===== src/rtl/onecount_seq.sv =====
// Multi-cycle population counter: SLICE bits per clock, valid/ready on both
// sides, held result plus a saturating running total of delivered counts.
module onecount_seq #(
  parameter int WIDTH   = 16,
  parameter int SLICE   = 4,
  parameter int TOTAL_W = 16,
  localparam int N  = WIDTH / SLICE,
  localparam int CW = $clog2(WIDTH + 1),
  localparam int IW = (N > 1) ? $clog2(N) : 1
) (
  input  logic               clk,
  input  logic               rst_n,
  input  logic               in_valid,
  output logic               in_ready,
  input  logic [WIDTH-1:0]   data,
  input  logic               mode,
  output logic               out_valid,
  input  logic               out_ready,
  output logic [CW-1:0]      count,
  input  logic               clear,
  output logic [TOTAL_W-1:0] total
);

  typedef enum logic [1:0] {IDLE, BUSY, DONE} state_t;

  state_t             state, state_nx;
  logic [WIDTH-1:0]   sreg, sreg_sh;
  logic [CW-1:0]      acc, slice_pop, acc_sum;
  logic [IW-1:0]      idx;
  logic               last;
  logic [TOTAL_W:0]   tot_sum;
  logic [TOTAL_W-1:0] tot_sat;

  // A full-width slice leaves nothing to shift in; avoid an out-of-range part select.
  generate
    if (SLICE < WIDTH) begin : g_shift
      assign sreg_sh = {{SLICE{1'b0}}, sreg[WIDTH-1:SLICE]};
    end else begin : g_noshift
      assign sreg_sh = '0;
    end
  endgenerate

  always_comb begin
    slice_pop = '0;
    for (int i = 0; i < SLICE; i++) slice_pop = slice_pop + CW'(sreg[i]);
  end

  assign acc_sum = acc + slice_pop;
  assign last    = (idx == IW'(N - 1));
  assign tot_sum = {1'b0, total} + (TOTAL_W + 1)'(count);
  assign tot_sat = tot_sum[TOTAL_W] ? {TOTAL_W{1'b1}} : tot_sum[TOTAL_W-1:0];

  assign in_ready  = (state == IDLE);
  assign out_valid = (state == DONE);

  always_ff @(posedge clk or negedge rst_n) begin
    if (!rst_n) state <= IDLE;
    else        state <= state_nx;
  end

  always_comb begin
    state_nx = state;
    case (state)
      IDLE:    if (in_valid)  state_nx = BUSY;
      BUSY:    if (last)      state_nx = DONE;
      DONE:    if (out_ready) state_nx = IDLE;
      default: state_nx = IDLE;
    endcase
  end

  always_ff @(posedge clk or negedge rst_n) begin
    if (!rst_n) begin
      sreg  <= '0;
      acc   <= '0;
      idx   <= '0;
      count <= '0;
    end else begin
      case (state)
        IDLE: if (in_valid) begin
          sreg <= mode ? ~data : data;
          acc  <= '0;
          idx  <= '0;
        end
        BUSY: begin
          acc  <= acc_sum;
          sreg <= sreg_sh;
          idx  <= idx + 1'b1;
          if (last) count <= acc_sum;
        end
        default: ;
      endcase
    end
  end

  // Clear takes priority over a same-cycle delivery.
  always_ff @(posedge clk or negedge rst_n) begin
    if (!rst_n)                           total <= '0;
    else if (clear)                       total <= '0;
    else if (state == DONE && out_ready)  total <= tot_sat;
  end

endmodule


===== config.mk =====
export PLATFORM = asap7
export DESIGN_NAME = onecount_seq
export DESIGN_NICKNAME = d
export VERILOG_FILES = /design/src/rtl/onecount_seq.sv
export SDC_FILE = /design/constraint.sdc
export NUM_CORES = 1
export LEC_CHECK = 0
export BUFFER_PORTS_ARGS = -buffer_cell BUFx2_ASAP7_75t_R
export CAP_MARGIN = 10
export CORE_ASPECT_RATIO = 1.2
export CORE_MARGIN = 1
export CORE_UTILIZATION = 58
export CORNER = TC
export DETAILED_ROUTE_END_ITERATION = 8
export GPL_ROUTABILITY_DRIVEN = 0
export PLACE_DENSITY = 0.82
export SYNTH_ARGS = -nofsm -noshare
export SYNTH_HDL_FRONTEND = slang
export SYNTH_SLANG_ARGS = --single-unit

===== constraint.sdc =====
# times in ps, capacitances in fF
create_clock -name clk -period 460 [get_ports clk]
set_input_delay 46 -clock clk [delete_from_list [all_inputs] [get_ports clk]]
set_output_delay 46 -clock clk [all_outputs]
set_load 0.5 [all_outputs]

Word level (Yosys, flattened, before mapping)
Cells that the tools add are included.
- bits in registers: 46
- input bits: 22
- output and inout bits: 23
- word-level logic and storage cells: 40
- add/sub/neg operators: 6
- equality and inequality tests: 6
- mux-type cells: 14
- bitwise gates (word level): 1
- reduce and logical (&&, ||, !) cells: 7
- operators by type and width (operator ; count):
    two-way mux 16 bit ; 5
    case mux 16 bit (2 select lines) ; 1
    adder 16 x 5 -> 17 bit ; 1
    NOT 16 bit ; 1
    case mux 5 bit (2 select lines) ; 1
    two-way mux 2 bit ; 4
    case mux 2 bit (3 select lines) ; 1
    adder 5 x 4 -> 5 bit ; 1
    two-way mux 5 bit ; 1
    adder 3 x 1 -> 4 bit ; 1
    == test 2 bit, second input constant ; 2
    inequality test 2 bit, second input constant ; 2
    case mux 2 bit (2 select lines) ; 1
    AND reduction 2 bit ; 2
    nonzero test 2 bit ; 2
    adder 2 x 1 -> 3 bit ; 1
    AND reduction 3 bit ; 1
    adder 1 x 1 -> 2 bit ; 1
    adder 2 x 1 -> 2 bit, second input constant ; 1
    == test 2 x 1 -> 1 bit, second input constant ; 1
    zero test 2 bit ; 1
    inequality test 2 x 1 -> 1 bit, second input constant ; 1
    logical AND 1 bit ; 1

Logic depth before layout (Yosys ltp)
Gate-level depths: netlist of run 1.
- word-level depth: 5
- mapped depth: 8

Worst setup path before layout of run 1
OpenSTA, ideal clock, no wires.
- path type: register to register
- from: reg sreg[1]
- to: reg count[4]
- arrival: 323.6 ps
- slack: 116.9 ps
- stages on the path, launching flop included: 9
- buffers on the path: 0
- cells stage by stage: DFFASRHQNx1 -> FAx1 -> INVx1 -> FAx1 -> FAx1 -> OR3x1 -> XNOR2x2 -> NOR2x1 -> AO21x1
- word-level cells in the longest chain between the ends: 4
- ends and longest elaborated chain (what ; line ; RTL):
    start, declared ; 27 ; logic [WIDTH-1:0] sreg, sreg_sh;
    start signal, assigned ; 80 ; sreg <= mode ? ~data : data;
    start signal, assigned ; 86 ; sreg <= sreg_sh;
    adder 1 x 1 -> 2 bit ; 45 ; for (int i = 0; i < SLICE; i++) slice_pop = slice_pop + CW'(sreg[i]);
    adder 2 x 1 -> 3 bit ; 45 ;
    adder 3 x 1 -> 4 bit ; 45 ;
    adder 5 x 4 -> 5 bit ; 48 ; assign acc_sum = acc + slice_pop;
    end signal, assigned ; 88 ; if (last) count <= acc_sum;
    end, declared ; 19 ; output logic [CW-1:0] count,
No other way between the ends.
A chain may end at the register's enable or synchronous reset.

Worst setup path in the final report of run 1
Ends and elaborated chain as after synthesis.

==> results of run 1 <==
-- layout make-up --
cell class	count	share of cell area (%)
tap	66	3.984
timing repair buffer	47	7.154
sequential	46	36.10
inverter	48	4.347
multi-input combinational	173	42.56
clock buffer	8	1.690
tie	46	4.165
-- cell families after synthesis --
family | count (synthesis) | synth area share [%]
AO/OA/AOI/OAI | 69 | 21.01
XOR/XNOR | 25 | 9.776
adder cells (fa/ha/maj) | 7 | 2.986
buffers and inverters | 60 | 7.252
flip-flops | 46 | 42.52
other | 1 | 0.1066
AND/OR/NAND/NOR | 72 | 16.35
-- cells in the mapped netlist (all sizes together) --
cell type	number	area share [%]
OA22	1	0.36
XOR2	3	1.2
AO22	1	0.32
XNOR2	22	8.6
OR5	2	0.57
OAI22	5	1.8
NAND2	8	1.7
AND3	9	2.0
OA222	13	5.5
FA	4	2.0
INV	48	5.1
AO221	2	0.75
OR4	10	2.5
MAJ	3	1.0
OR3	10	2.1
NOR2	6	1.3
AO21	18	3.9
DFFASRHQN	46	43
AO32	4	1.1
AOI221	2	1.0
OR2	7	1.6
TIEHI	1	0.11
OA211	4	1.1
OA21	8	2.0
OAI21	7	2.0
NOR3	2	0.78
BUF	12	2.1
AOI21	4	1.1
AND2	18	3.8
-- worst max-delay path: stages (launching register included) --
cell         delay, ps
DFFASRHQNx1         76
FAx1                59
INVx1               18
FAx1                28
FAx1                56
OR3x1               46
XNOR2x2             42
NOR2x1              10
AO21x1              18
-- final timing paths --
check,start,endpoint,cells past startpoint
max in group asynchronous,rst_n,total[9]$_DFFE_PN0P_,1
worst min-delay path,out_ready,state[1]$_DFFE_PN0P_,3
worst max register to register,sreg[1]$_DFFE_PN0P_,count[4]$_DFFE_PN0P_,8
worst max-delay path,sreg[1]$_DFFE_PN0P_,count[4]$_DFFE_PN0P_,8
min in group asynchronous,rst_n,sreg[12]$_DFFE_PN0P_,1
worst min register to register,sreg[13]$_DFFE_PN0P_,sreg[13]$_DFFE_PN0P_,1
-- power by group --
part           switching (mW)  total, mW  internal, mW
registers              0.0357      0.175         0.139
logic                   0.117      0.243         0.126
clock network          0.0366     0.0662        0.0296
total                   0.189      0.484         0.295
-- metal layers --
| metal | up-vias | track usage, % | wire length [µm] |
|---|---|---|---|
| M4 | 24 | 2.954 | 70 |
| M2 | 1572 | 17.28 | 226 |
| M6 | 0 | 0 | 0 |
| M7 | - | 0 | 0 |
| M3 | 136 | 18.95 | 394 |
| M5 | 0 | 2.155 | 21 |
| M1 | 1083 | - | - |
-- flip-flops by register name (all words and copies together) (netlist names) --
signal  count
total      16
state       2
sreg       16
idx         2
acc         5
count       5
==> reports/qor.yml, run 1 <==
timing:
  hold_violations: 0
  setup_violations: 0
  rsz0062_at_grt: "no"
  period_minus_slack_ps: 367.2
  tightest_slew_ps: 210.7
  whs_ps: 8.574
  relSlewSlack_pct: 34.15
  skew_ps: 5.191
  fin_ws_ps: 92.79
  fin_setup_tns_ps: 0
  post-route-period-util_pct: 79.83
  slew_viol_final: 0
  fmax_mhz: 2723
run_status:
  status: "complete, no violations"
yosys:
  yosysWarnings: 1
  ys_seq_area_share_pct: 42.52
  synth_cell_types: 35
  syn_avg_cell_area_um2: 0.1465
  syn_area_um2: 41.01
  yosys_register_bits: 46
  synthCells: 280
placed_design:
  dp_hpwl_um: 531.6
  pre_cts_ws_ps: 95.43
  io_buffers: 44
  place_area_um2: 47.41
  dp_cells: 425
detailed_routing:
  dr.first_iter.drc_count: 66
  detail-route-antenna-nets: 0
  avgViaCountPerCell: 6.486
  routed_wl_um: 713
  drc: 0
  num_vias: 2815
  wl_per_cell_um: 1.643
  drt-pass1-iter-count: 4
setup_path:
  worst-path-max-fanout: 5
  start_kind: "flip-flop"
  cp.arrival_ps: 407
  critPathKind: "flip-flop to flip-flop"
  crit_required_ps: 500
  r2r_slack_ps: 93
  crit_path_end_kind: "flip-flop"
global_route:
  overflow: 0
  first_global_vias: 2772
  grt_util_all_layers_pct: 8.521
  grt_pass1_wl_um: 1195
  grt_max_degree: 47
cells_and_area:
  mostFrequentLayoutCells: "51 x BUFx2, 48 x INVx1, 46 x DFFASRHQNx1, 46 x TIEHIx1, 22 x XNOR2x2"
  fillers: 387
  multiInputGateArea_um2: 20.56
  fin_cells: 434
  area_growth_pct: 17.77
  num-nets-final: 393
  design_area_um2: 48.30
  regArea_um2: 17.44
  fin_util_pct: 71.20
  diodes: 0
  drive_gt1_share_pct: 37.50
  layout_commonest_cell: "BUFx2"
clock_tree:
  clockBufferDepth: 2
  clkSinkCount: 46
  postCtsSetupBuffers: 0
  cts_made_buffers: 5
  clk_pin_slew_ps: 40
  ctsHtreeMaxLevel: 2
  cts_resized: 0
  cts_root_buf: "BUFx2"
  clk_latency_ps: 55
  cts_tree: "built"
  holdBufCountCts: 1
floorplan:
  io-pin-count: 45
  die_x_um: 9.676
  rows: 33
  die-area_um2: 108.5
  initial_core_util_pct: 60.46
  core_area_um2: 67.84
  dieHeight_um: 11.21
pwr:
  p_per_area_mw_per_mm2: 10020
  ir_drop_mv: 2.451
  p_total_mw: 0.4839
  p_leak_nw: 33.13
run:
  cap_violations: 0
min_path:
  hold_path_class: "input pin to flip-flop"
Note: power is estimated with default switching activity, not from simulation.
==> run 2: changes to the inputs <==
--- a/config.mk
+++ b/config.mk
@@ -5,11 +5,12 @@
 export SDC_FILE = /design/constraint.sdc
 export NUM_CORES = 1
 export LEC_CHECK = 0
+export ABC_AREA = 1
 export BUFFER_PORTS_ARGS = -buffer_cell BUFx2_ASAP7_75t_R
 export CAP_MARGIN = 10
 export CORE_ASPECT_RATIO = 1.2
 export CORE_MARGIN = 1
-export CORE_UTILIZATION = 58
+export CORE_UTILIZATION = 59
 export CORNER = TC
 export DETAILED_ROUTE_END_ITERATION = 8
 export GPL_ROUTABILITY_DRIVEN = 0
==> constraint.sdc (replaced) <==
# times in ps, capacitances in fF
create_clock -name clk -period 370 [get_ports clk]
set_input_delay 37 -clock clk [delete_from_list [all_inputs] [get_ports clk]]
set_output_delay 37 -clock clk [all_outputs]
set_load 0.5 [all_outputs]
==> reports/qor.yml, run 2 <==
run_status:
  status: "complete, no violations"
timing:
  tightest_slew_ps: 205.1
  period_minus_slack_ps: 356.9
  rsz0062_at_grt: "no"
  fmax_mhz: 2802
  post-route-period-util_pct: 96.47
  setup_violations: 0
  relSlewSlack_pct: 35.92
  slew_viol_final: 0
  skew_ps: 6.916
  fin_setup_tns_ps: 0
  hold_violations: 0
  fin_ws_ps: 13.07
cells_and_area:
  num-nets-final: 454
  area_growth_pct: 15.99
  regArea_um2: 17.44
  drive_gt1_share_pct: 26.81
  fillers: 435
  fin_util_pct: 70.90
  diodes: 0
  layout_commonest_cell: "BUFx2"
  multiInputGateArea_um2: 25.89
  mostFrequentLayoutCells: "53 x BUFx2, 47 x INVx1, 46 x DFFASRHQNx1, 46 x TIEHIx1, 41 x NOR2x1"
  design_area_um2: 54.27
  reg_top3: "sreg: 16 flops, total: 16 flops"
clock_tree:
  clk_pin_slew_ps: 42
  cts_resized: 0
  clk_latency_ps: 57
  clkSinkCount: 46
  cts_made_buffers: 5
  ctsHtreeMaxLevel: 2
  postCtsSetupBuffers: 0
  cts_tree: "built"
  clockBufferDepth: 2
  cts_root_buf: "BUFx2"
yosys:
  synth_common_cells: "47 x INVx1, 46 x DFFASRHQNx1, 41 x NOR2x1"
  synth_ff_type: "DFFASRHQNx1"
  synthArstFlopShare_pct: 100.0
  synth_cell_types: 30
  yosys_register_bits: 46
  synth_area_leaders: "DFFASRHQNx1 37%, NOR2x1 7.7%, XOR2x2 7.2%, OAI22x1 6.2%, NAND2x1 6.2%"
  synth_top_cell_area_share_pct: 37.27
  yosysWarnings: 1
  yosys.area.top_type: "DFFASRHQNx1"
  syn_area_um2: 46.79
  syn_avg_cell_area_um2: 0.1388
  ys_seq_area_share_pct: 37.27
  synthMostInstantiatedCell: "INVx1"
  synthCells: 337
setup_path:
  r2r_slack_ps: 13
  start_kind: "flip-flop"
  crit_top_cell: "FAx1"
  crit_slowest_cell: "DFFASRHQNx1"
  crit_required_ps: 410
  worst-path-max-fanout: 3
  crit_path_max_incr_delay_ps: 78
  cp.arrival_ps: 397
  critPathKind: "flip-flop to flip-flop"
  critPathTopFamily: "adder cells"
  crit_path_end_kind: "flip-flop"
  crit_chain: "FAx1 > INVx1 > FAx1 > FAx1 > OR3x1 > XOR2x2 > INVx1 > NOR2x1 > AO21x1"
  crit_buf_inv: 2
detailed_routing:
  avgViaCountPerCell: 6.461
  num_vias: 3224
  wl_per_cell_um: 1.677
  wl_m4_um: 79
  m2_length_um: 265
  drc: 0
  drt-pass1-iter-count: 4
  detail-route-antenna-nets: 0
  routed_wl_um: 837
  dr.first_iter.drc_count: 64
  wl_m3_um: 467
global_route:
  grt_util_all_layers_pct: 9.094
  grt_max_degree: 47
  overflow: 0
  grt_pass1_wl_um: 1402
  first_global_vias: 3086
pwr:
  p_leak_nw: 36.70
  ir_drop_mv: 3.858
  p_per_area_mw_per_mm2: 12030
floorplan:
  io-pin-count: 45
  core_area_um2: 76.55
  dieHeight_um: 11.76
  die_x_um: 10.13
  rows: 35
  initial_core_util_pct: 61.12
  die-area_um2: 119.1
run:
  cap_violations: 0
placed_design:
  place_area_um2: 53.14
  pre_cts_ws_ps: 20.26
  dp_hpwl_um: 651.9
  io_buffers: 44
min_path:
  hold_path_class: "input pin to flip-flop"
run 2: cell types whose count changed in the layout (fill, tap and decap cells not counted), moves of 6 or more:
cell,delta
OAI22x1,+15
OA21x2,+9
OR2x2,-6
XOR2x2,+18
OR3x1,-6
OR4x1,-9
OAI21x1,+16
AOI21x1,+18
AO21x1,-7
AND2x2,-12
NOR2x1,+35
OA222x2,-13
XNOR2x2,-17
NAND2x1,+25
run 2: cell type report:
cell class                      count  area share, %
Inverter                           48          3.896
Clock buffer                        7          1.370
Timing Repair Buffer               53          7.254
Tie cell                           46          3.708
Clock inverter                      1         0.1612
Multi-Input combinational cell    228          47.72
Sequential cell                    46          32.13
Tap cell                           70          3.761
run 2: per-layer routing:
metal	global-route usage [%]	vias up	share of wire [%]
M5	1.992	0	3.0
M6	0	0	0
M7	0	-	0
M1	-	1221	-
M4	2.577	27	9.4
M2	18.31	1798	32
M3	20.95	178	56
run 2: where the power goes:
part	switching, mW	internal [mW]	leakage [nW]
Combinational	0.191	0.153	28.6
Sequential	0.0484	0.175	7.12
Clock	0.0491	0.0355	0.989
run 2: cells by family (layout without fill, tap and decap cells):
kind of cell / count (synthesis) / after routing / share of synthesized area [%]
buffers and inverters: 62 / 109 / 7.292
AO/OA/AOI/OAI: 96 / 96 / 24.03
other: 1 / 46 / 0.09349
AND/OR/NAND/NOR: 102 / 102 / 20.66
adder cells (fa/ha/maj): 4 / 4 / 1.745
flip-flops: 46 / 46 / 37.27
XOR/XNOR: 26 / 26 / 8.912
run 2: worst reg2reg max path: cells and delay by family, from the launching register on:
family | cells | stage delay, ps
xor+xnor | 1 | 36
flops | 1 | 78
compound gates | 1 | 18
buf+inv | 2 | 31
fa+ha+maj | 3 | 126
simple gates | 2 | 53
run 2: path summary, 6_finish.rpt:
| kind | from | to | depth (start not counted) |
|---|---|---|---|
| min in group asynchronous | rst_n | total[1]$_DFFE_PN0P_ | 1 |
| worst max register to register | sreg[1]$_DFFE_PN0P_ | count[4]$_DFFE_PN0P_ | 9 |
| worst max-delay path | sreg[1]$_DFFE_PN0P_ | count[4]$_DFFE_PN0P_ | 9 |
| max in group asynchronous | rst_n | total[9]$_DFFE_PN0P_ | 1 |
| worst min-delay path | out_ready | state[1]$_DFFE_PN0P_ | 3 |
| worst min register to register | sreg[13]$_DFFE_PN0P_ | sreg[13]$_DFFE_PN0P_ | 1 |
run 2: stage by stage:
step / instances / power (mW) / hold WS, ps
floorplan: 382 / 0.5157 / 15.84
global placement: 487 / 0.5651 / 55.54
detailed placement: 487 / 0.5703 / 56.33
CTS: 499 / 0.6532 / 1.684
global route: 499 / 0.6755 / 1.534
finish: 499 / 0.6526 / 1.780
run 2: repair_timing:
action / CTS / global route
setup endpoints to repair: 0 / 0
hold endpoints to repair: 4 / 0
hold buffers: 4 / 0
